[config.mk]
export PLATFORM = asap7
export DESIGN_NAME = memory_port_arbiter
export DESIGN_NICKNAME = d
export VERILOG_FILES = /design/src/rtl/memory_port_arbiter.sv
export SDC_FILE = /design/constraint.sdc
export NUM_CORES = 1
export LEC_CHECK = 0
export ABC_CLOCK_PERIOD_IN_PS = 300
export BUFFER_PORTS_ARGS = -buffer_cell BUFx2_ASAP7_75t_R
export CORE_ASPECT_RATIO = 0.7
export CORE_MARGIN = 1.2
export CORE_UTILIZATION = 30
export CORNER = TC
export CTS_CLUSTER_DIAMETER = 15
export DETAILED_ROUTE_END_ITERATION = 8
export HOLD_SLACK_MARGIN = 12.0
export PLACE_DENSITY = 0.51
export SLEW_MARGIN = 40
export SYNTH_ARGS = -nofsm -noshare
export SYNTH_HDL_FRONTEND = slang
export SYNTH_SLANG_ARGS = --single-unit
export TNS_END_PERCENT = 20
[constraint.sdc]
# times in ps, capacitances in fF
create_clock -name clock -period 300 [get_ports clock]
set_input_delay 45 -clock clock [delete_from_list [all_inputs] [get_ports clock]]
set_output_delay 45 -clock clock [all_outputs]
set_load 2 [all_outputs]
[src/rtl/memory_port_arbiter.sv]
// Round-robin arbiter sharing one single-port memory between instruction fetch and load/store.
// Optional BUSY watchdog enabled by defining ARB_TIMEOUT_EN (aborts with err after TIMEOUT cycles).
module memory_port_arbiter #(
    parameter int unsigned ADDR_W  = 64,
    parameter int unsigned DATA_W  = 64,
    parameter int unsigned TIMEOUT = 255
) (
    input  logic              clock,
    input  logic              reset,
    input  logic              i_req,
    input  logic [ADDR_W-1:0] i_addr,
    output logic              i_done,
    output logic [DATA_W-1:0] i_rdata,
    input  logic              d_req,
    input  logic              d_we,
    input  logic [ADDR_W-1:0] d_addr,
    input  logic [DATA_W-1:0] d_wdata,
    output logic              d_done,
    output logic [DATA_W-1:0] d_rdata,
    output logic              err,
    output logic              mem_req,
    output logic              mem_we,
    output logic [ADDR_W-1:0] mem_addr,
    output logic [DATA_W-1:0] mem_wdata,
    input  logic [DATA_W-1:0] mem_rdata,
    input  logic              mem_ack
);
    typedef enum logic [1:0] {StIdle, StBusy, StDone} state_e;

    localparam logic OwnFetch = 1'b0;
    localparam logic OwnData  = 1'b1;

    state_e            state_q, state_d;
    logic              owner_q, owner_d;
    logic              last_q, last_d;
    logic              we_q, we_d;
    logic [ADDR_W-1:0] addr_q, addr_d;
    logic [DATA_W-1:0] wdata_q, wdata_d;
    logic [DATA_W-1:0] i_rdata_q, i_rdata_d;
    logic [DATA_W-1:0] d_rdata_q, d_rdata_d;
    logic              grant_data;
    logic              timeout_hit;

    always_comb begin
        state_d    = state_q;
        owner_d    = owner_q;
        last_d     = last_q;
        we_d       = we_q;
        addr_d     = addr_q;
        wdata_d    = wdata_q;
        i_rdata_d  = i_rdata_q;
        d_rdata_d  = d_rdata_q;
        grant_data = 1'b0;
        case (state_q)
            StIdle: begin
                if (i_req || d_req) begin
                    // On a tie, data wins unless it was the last one granted.
                    grant_data = d_req && (!i_req || (last_q == OwnFetch));
                    owner_d    = grant_data;
                    last_d     = grant_data;
                    we_d       = grant_data ? d_we : 1'b0;
                    addr_d     = grant_data ? d_addr : i_addr;
                    wdata_d    = grant_data ? d_wdata : '0;
                    state_d    = StBusy;
                end
            end
            StBusy: begin
                if (mem_ack) begin
                    if (owner_q == OwnData) begin
                        d_rdata_d = we_q ? '0 : mem_rdata;
                    end else begin
                        i_rdata_d = mem_rdata;
                    end
                    state_d = StDone;
                end else if (timeout_hit) begin
                    if (owner_q == OwnData) begin
                        d_rdata_d = '0;
                    end else begin
                        i_rdata_d = '0;
                    end
                    state_d = StDone;
                end
            end
            StDone:  state_d = StIdle;
            default: state_d = StIdle;
        endcase
    end

    always_ff @(posedge clock or negedge reset) begin
        if (!reset) begin
            state_q   <= StIdle;
            owner_q   <= OwnFetch;
            last_q    <= OwnFetch;
            we_q      <= 1'b0;
            addr_q    <= '0;
            wdata_q   <= '0;
            i_rdata_q <= '0;
            d_rdata_q <= '0;
        end else begin
            state_q   <= state_d;
            owner_q   <= owner_d;
            last_q    <= last_d;
            we_q      <= we_d;
            addr_q    <= addr_d;
            wdata_q   <= wdata_d;
            i_rdata_q <= i_rdata_d;
            d_rdata_q <= d_rdata_d;
        end
    end

`ifdef ARB_TIMEOUT_EN
    logic [31:0] cnt_q;
    logic        err_q;

    assign timeout_hit = (state_q == StBusy) && !mem_ack && ((cnt_q + 32'd1) >= 32'(TIMEOUT));

    always_ff @(posedge clock or negedge reset) begin
        if (!reset) begin
            cnt_q <= '0;
            err_q <= 1'b0;
        end else begin
            err_q <= timeout_hit;
            if (state_q != StBusy) begin
                cnt_q <= '0;
            end else if (!mem_ack) begin
                cnt_q <= cnt_q + 32'd1;
            end
        end
    end

    assign err = err_q;
`else
    logic unused_timeout;
    assign unused_timeout = (TIMEOUT != 0);
    assign timeout_hit    = 1'b0;
    assign err            = 1'b0;
`endif

    assign mem_req   = (state_q == StBusy);
    assign mem_we    = mem_req & we_q;
    assign mem_addr  = mem_req ? addr_q : '0;
    assign mem_wdata = mem_req ? wdata_q : '0;
    assign i_done    = (state_q == StDone) && (owner_q == OwnFetch);
    assign d_done    = (state_q == StDone) && (owner_q == OwnData);
    assign i_rdata   = i_rdata_q;
    assign d_rdata   = d_rdata_q;

endmodule
---- Word-level counts from Yosys, hierarchy flattened ----
Index checks and enable logic that the tools add are counted.
W data, S select, Z words.
storage, ports and cells
  bits in registers ....................... 260
  input bits .............................. 262
  output and inout bits ................... 261
  logic and storage cells ................. 37
operators by class
  equal/unequal tests ..................... 4
  mux-type cells .......................... 13
  bitwise operators ....................... 2
  reduce and logical (&&, ||, !) cells .... 11
operators by type and width
  operator              count
  $mux W64              9
  $reduce_and A3 Y1     2
  $mux W2               2
  $pmux W2 S2           1
  $reduce_and A2 Y1     2
  $logic_and A1 B1 Y1   3
  $eq A2 B1 Y1 const B  1
  $eq A2 B2 Y1 const B  1
  $logic_not A2 Y1      1
  $logic_or A1 B1 Y1    2
  $ne A2 B1 Y1 const B  1
  $ne A2 B2 Y1 const B  1
  $and A1 B1 Y1         1
  $logic_not A1 Y1      1
  $mux W1               1
  $not A1 Y1            1

---- Longest topological paths before layout ----
Gate-level depths: netlist of the first run.
  depth in word-level cells ............... 4
  mapped depth ............................ 7
  mapped depth without buffers ............ 4

---- Least setup slack after synthesis of the first run ----
Ideal clock, no wire load.
  kind .................................... register to output
  from .................................... register state_q[0]
  to ...................................... output mem_addr[25]
  arrival time ............................ 210.2 ps
  data required time ...................... 255.0 ps
  setup slack ............................. 44.8 ps
  cell stages (with the launch flop) ...... 6
  path buffers ............................ 2
  cells stage by stage .................... DFFASRHQNx1 > INVx2 > NAND2x1 > BUFx2 > BUFx2 > NOR2x1
on the way
  word-level cells in the longest chain between the ends .. 2
ends and longest elaborated chain
  what                    RTL line  text
  from (decl)             33        state_e state_q, state_d;
  from (signal assigned)  91        state_q <= StIdle;
  from (signal assigned)  100       state_q <= state_d;
  $eq A2 B1 Y1            139       assign mem_req = (state_q == StBusy);
  $mux W64                141       assign mem_addr = mem_req ? addr_q : '0;
  to (decl)               23        output logic [ADDR_W-1:0] mem_addr,
No other way between the ends.

---- Worst setup path after layout of the first run ----
  from .................................... register state_q[1]
  to ...................................... output mem_addr[32]
The elaborated chain is that of the path after synthesis.

==> summary.txt, run 1 <==
Outcome
  • Outcome: finished with violations
  • Failing checks: negative setup slack

Die
  • Die Y: 23.1 um
  • Die area: 740 um2
  • Die X: 32.0 um
  • Rows: 76
  • Initial Util: 0.304
  • I/O Pins: 523
  • Core Area: 606 um2

Worst setup path
  • Crit path kind: flop to output port
  • CP max FO: 16
  • CP startpoint kind: flop
  • Crit. End Element: output port
  • Worst R2R Setup Slack: -10 ps
  • CP required: 255 ps
  • Critical Path AT: 287 ps

Detailed routing
  • Drt drc: 0
  • Drt initial violations: 233
  • M3 wire length: 2900 um
  • First-pass DRT Iterations: 4
  • DR vias: about 18,000
  • Total Wirelength: 6260 um
  • Antenna-violating nets left: 0
  • M2 wire length: 2340 um
  • M4 Wirelength: 665 um
  • Post-DR vias/cell: slightly above 6
  • WL/cell: 2.21 um

Power and ir drop
  • Clock power frac: 0.124
  • Combinational power share: 0.549
  • Power per cell area: around 22,000 nW/um2
  • Peak supply drop: ~7000 uV
  • Internal power: 4.03 mW
  • Net Switching: 2.40 mW
  • Sequential power share: 0.327
  • LEAKAGE: 229 nW
  • Switching fraction of total power: 0.374

GRT
  • Vias in the first global route: ~16,000
  • Total GRT Usage: 0.0952
  • Overflow after GRT: 0
  • First-pass GRT wire length: about 9000 um
  • Largest net degree at the start of global routing: 66

Timing
  • Final Max Slew Viols: 0
  • Endpoints failing hold: 0
  • Tmin final: about 330 ps
  • Clk_skew: 6.40 ps
  • RSZ-0062 raised after global routing: true
  • Min setup slack post-route: -32.4 ps
  • Number of setup violations in the final report: 212
  • Period Utilization, post-route: 1.11
  • Worst Tran Pin Value: 129 ps
  • Hold Slack: 15.3 ps
  • Achievable frequency: 3010 MHz
  • Max_slew headroom: 0.596

Yosys
  • Post-Synthesis Cell Area: approximately 180 um2
  • Gate Count Post-Synth: approximately 1,200
  • Flops & latches, synth: 260
  • Syn avg cell area: 0.151 um2
  • Top post-synthesis cells by area: DFFASRHQNx1 (54%), OA21x2 (7.1%), NAND2x1 (6.1%)
  • Synth area leader: DFFASRHQNx1
  • Library cells used by synthesis: 23
  • Share of the synthesized area in the top cell type: 0.535
  • Register area share after synthesis: 0.535
  • Synth Warn #: 1

Run
  • Max cap viols: 0

Placed design
  • Post-DP HPWL: around 4300 um
  • Dpl cells: about 2,100
  • Port bufs: 521
  • Placer Congestion: 0.555
  • DP Worst Slack: 28.6 ps

Clock tree
  • Root Driver: BUFx8
  • H-tree Lvls: 1
  • CTS tree: built
  • Clock sink count: 260
  • Cts bufs inserted: 16
  • Worst-path clk slew: 19 ps
  • Worst-Skew Late Latency: 85 ps
  • Worst-case clock buffer depth: 3

Cells and area
  • Layout Nets: 2,891
  • Ratio of cells with drive above 1 in the final layout: 0.550
  • Fin util: 0.493
  • Final Non-Filler Cells: 2,829
  • N_diodes: 0
  • Area Growth Syn to Fin: 62.1%

Worst hold path
  • Worst hold-check path type: input pin to flop
## final timing paths
kind	startpoint	to	cells past startpoint
setup / recovery	state_q[1]	mem_addr[32]	6
hold / removal	d_addr[60]	addr_q[60]	5
setup reg to reg	state_q[1]	wdata_q[43]	8
hold reg to reg	addr_q[62]	addr_q[62]	1
max in group asynchronous	reset	i_rdata[3]	4
min in group asynchronous	reset	i_rdata[38]	4
## through the flow
stage	instance area (um2)	setup TNS, ps	power [mW]
after floorplan	196	0	4.07
final	299	-3606	6.44
after CTS	281	-3923	6.31
after global placement	237	0	4.93
after detailed placement	237	0	4.94
after global routing	299	-5938	6.67
## area by class of cell
cell class,instances,area (um2)
Fill cell,3163,308
Tie cell,261,11.4
Timing Repair Buffer,1235,98.4
Clock buffer,26,6.24
Multi-Input combinational cell,656,69.5
Inverter,199,8.78
Tap cell,191,5.57
Clock inverter,1,0.0729
Sequential cell,260,98.6
## cells in the final DEF, fill, tap and decap left out
master	instances
NOR2x2	14
DFFASRHQNx1	260
INVx1	197
INVx4	1
AOI22x1	64
BUFx8	8
NAND2x2	1
BUFx16f	16
OA21x2	129
OR4x1	2
BUFx10	4
AND3x1	66
OAI21x1	2
BUFx2	1058
BUFx12f	13
AOI21x1	64
TIEHIx1	260
AO21x1	65
TIELOx1	1
NAND2x1	128
BUFx4f	2
BUFx6f	43
OR3x1	1
AND3x4	2
NOR2x1	52
BUFx3	117
AO22x1	25
AND2x4	1
AO22x2	40
INVx3	2
## registers in the layout, indices dropped and copies added (netlist names)
| signal | count |
|---|---|
| d_rdata | 64 |
| wdata_q | 64 |
| addr_q | 64 |
| state_q | 2 |
| we_q | 1 |
| i_rdata | 64 |
| last_q | 1 |
## Yosys cell counts, drive strengths merged
master / count
AND2: 1
AND3: 68
AOI22: 64
TIEHI: 1
NOR2: 66
OA21: 129
OAI21: 2
OR4: 2
DFFASRHQN: 260
AO22: 65
TIELO: 1
BUF: 99
INV: 199
NAND2: 129
OR3: 1
AOI21: 64
AO21: 65
## power by group through the flow
stage	clock, mW	sequential [mW]	combinational (mW)
floorplan	0	2.08	1.99
finish	0.797	2.11	3.53
global placement	0	2.12	2.81
CTS	0.809	2.10	3.39
detailed placement	0	2.11	2.82
global route	0.840	2.13	3.70
## layer usage
layer,vias to the layer above,share of wire,track usage
M1,6511,-,-
M2,9518,0.37,0.218
M3,1137,0.46,0.182
M4,371,0.11,0.0394
M5,2,0.056,0.0282
M6,0,0,0
M7,-,0,0
## worst max-delay path, cell delays in order, from the launching register on
cell	delay (ps)
DFFASRHQNx1	65
BUFx6f	27
NAND2x2	16
BUFx3	25
BUFx12f	22
NOR2x1	14
BUFx2	25
## cell families (layout without fill, tap and decap cells)
| kind of cell | Yosys count | in the layout | synth area share |
|---|---|---|---|
| simple gates | 267 | 267 | 0.128 |
| buf+inv | 298 | 1461 | 0.0925 |
| compound gates | 389 | 389 | 0.244 |
| flops | 260 | 260 | 0.535 |
| other cells | 2 | 261 | 0.000475 |
## what timing repair did
action | in CTS | in global routing
gates cloned | 7 | 4
setup endpoints to repair | 130 | 179
setup buffers | 5 | 3
hold buffers | 440 | 198
pin swaps | 51 | 14
endpoints found under the hold margin | 315 | 138
Note: power is estimated with default switching activity, not from simulation.
==> run 2: changes to the inputs <==
CAP_MARGIN = 0   (was unset)
GPL_TIMING_DRIVEN = 0   (was unset)
PLACE_DENSITY = 0.64   (was 0.51)
==> summary.txt, run 2 (synthesis results as in run 1) <==
Clock tree
  • Worst-Skew Late Latency: 87 ps (+2 ps)
  • H-tree Lvls: 1 (unchanged)
  • Clock sink count: 260 (unchanged)
  • Worst-case clock buffer depth: 3 (unchanged)
  • Worst-path clk slew: 18 ps (about the same)
  • Cts bufs inserted: 16 (unchanged)
  • CTS tree: built
  • Root Driver: BUFx8

Worst hold path
  • Hold endpoint: addr_q[58]
  • Worst hold-check path type: input pin to flop
  • Hold Crit Start: i_addr[58]
  • Hold depth: 5 (unchanged)

Power and ir drop
  • LEAKAGE: 223 nW (-2.4%)
  • Overall power: 6.15 mW (-4.4%)
  • Power per cell area: 20,600 nW/um2 (-4.6%)
  • Peak supply drop: 6620 uV (-4.0%)

Detailed routing
  • Antenna-violating nets left: 0 (unchanged)
  • Drt initial violations: 274 (+18%)
  • Post-DR vias/cell: 6.32 (+2.0%)
  • WL/cell: 2.24 um (+1.3%)
  • Total Wirelength: 6450 um (+3.1%)
  • Drt drc: 0 (unchanged)
  • DR vias: 18,200 (+3.9%)
  • First-pass DRT Iterations: 4 (unchanged)

Timing
  • Period Utilization, post-route: 1.12 (+0.0138)
  • Setup_tns: -3666 ps (-59.3 ps)
  • Max_slew headroom: 0.530 (-0.0657)
  • RSZ-0062 raised after global routing: true
  • Final Max Slew Viols: 0 (unchanged)
  • Worst Tran Pin Value: 150 ps (+21.0 ps)
  • Clk_skew: 7.92 ps (+1.52 ps)
  • Min setup slack post-route: -36.5 ps (-4.13 ps)
  • Endpoints failing hold: 0 (unchanged)
  • Achievable frequency: 2970 MHz (-1.2%)
  • Tmin final: 337 ps (+4.13 ps)
  • Number of setup violations in the final report: 130 (-39%)

Worst setup path
  • Critical path, cell by cell: BUFx3, NAND2x2, BUFx6f, BUFx12f, NOR2x1, BUFx3
  • Most used cell along the critical path: BUFx3
  • FF-to-FF End: addr_q[35]
  • Critical Path AT: 292 ps (+4 ps)
  • Crit path kind: flop to output port
  • CP max-delay cell: DFFASRHQNx1
  • Reg2reg path depth: 7 (-1)
  • Crit. End Element: output port
  • CP startpoint kind: flop
  • Worst R2R Setup Slack: 6 ps (+17 ps)
  • CP required: 255 ps (about the same)
  • CP max FO: 10 (-6)
  • FF-to-FF Start: last_q
  • Max stage delay on crit path: 67 ps (+2 ps)

Run
  • Max cap viols: 0 (unchanged)

Cells and area
  • Most common cell after layout, fill and taps aside: BUFx2
  • Commonest non-fill, non-tap cells in the layout: BUFx2 (1,164), DFFASRHQNx1 (260), TIEHIx1 (260)
  • N_diodes: 0 (unchanged)
  • Fin util: 0.493 (+0.000577)
  • Area Growth Syn to Fin: 62.3%
  • Layout Nets: 2,943 (+1.8%)
  • Final Non-Filler Cells: 2,881 (+1.8%)
  • Ratio of cells with drive above 1 in the final layout: 0.554 (+0.00387)

Placed design
  • Port bufs: 521 (unchanged)
  • Placer Congestion: 0.580 (+4.5%)
  • Post-DP HPWL: 4560 um (+5.3%)
  • Dpl cells: 2,191 (+2.1%)

Outcome
  • Outcome: finished with violations
  • Failing checks: negative setup slack

GRT
  • Vias in the first global route: 16,200 (+3.2%)
  • Total GRT Usage: 0.0955 (+0.000305)
  • Largest net degree at the start of global routing: 64 (-3.0%)
  • Overflow after GRT: 0 (unchanged)
  • First-pass GRT wire length: 9100 um (+1.3%)

Die
  • Die Y: 23.1 um (unchanged)
  • Die X: 32.0 um (unchanged)
  • Core Area: 606 um2 (unchanged)
  • Die area: 740 um2 (unchanged)
  • Rows: 76 (unchanged)
  • I/O Pins: 523 (unchanged)
  • Initial Util: 0.304 (unchanged)
[run 2: cell count changes in the layout (fill, tap and decap cells not counted), moves of 4 or more]
| cell | delta |
|---|---|
| NOR2x2 | -12 |
| BUFx12f | -6 |
| BUFx24 | +4 |
| BUFx3 | -30 |
| BUFx6f | -27 |
| BUFx2 | +106 |
| NOR2x1 | +12 |
| BUFx4f | +9 |
[run 2: critical path: cells and delay by family, from the launching register on]
family | cells | cell delay [ps]
buffers and inverters | 4 | 100
AND/OR/NAND/NOR | 2 | 30
flip-flops | 1 | 67
[run 2: area by class of cell]
cell class / count / area [um2]
Inverter: 199 / 8.76
Sequential cell: 260 / 98.6
Clock inverter: 4 / 0.583
Timing Repair Buffer: 1188 / 89.2
Tap cell: 191 / 5.57
Tie cell: 261 / 11.4
Clock buffer: 23 / 5.79
Multi-Input combinational cell: 656 / 68.6
Fill cell: 2825 / 307
Buffer: 99 / 10.4
[run 2: timing repair]
action	CTS	global route
gates cloned	0	3
gates resized for setup	67	53
setup buffers	6	4
pin swaps	6	1
hold endpoints to repair	394	140
hold buffers	446	204
setup endpoints to repair	131	293
[run 2: worst max-delay path by stage]
stage | from | to | slack [ps] | cells after the start
4_1_cts | state_q[1] | mem_addr[56] | -43 | 5
3_5_place_dp | state_q[0] | mem_addr[41] | -10 | 6
2_1_floorplan | state_q[0] | mem_addr[25] | 45 | 5
5_1_grt | state_q[1] | mem_addr[56] | -50 | 6
6_report | state_q[1] | mem_addr[56] | -37 | 6
3_3_place_gp | reset | addr_q[57] | -259 | 1
[run 2: metal layers]
metal / vias up / global-route usage / wire length [um]
M5: 0 / 0.0225 / 328
M3: 1621 / 0.183 / 2970
M2: 9642 / 0.214 / 2220
M1: 6615 / - / -
M6: 0 / 0 / 0
M7: - / 0 / 0
M4: 340 / 0.0503 / 935
[run 2: report_power, final]
group	internal, mW	switching, mW
combinational	1.58	1.69
clock	0.407	0.374
sequential	1.80	0.296
[run 2: stage by stage]
step | worst slack (ps) | hold slack (ps) | instance area (um2)
floorplan | 44.8 | 23.8 | 196
global placement | -259 | 58.4 | 239
detailed placement | -9.53 | 51.1 | 241
CTS | -43.3 | -22.9 | 282
global route | -49.6 | 11.8 | 299
finish | -36.5 | 15.1 | 299
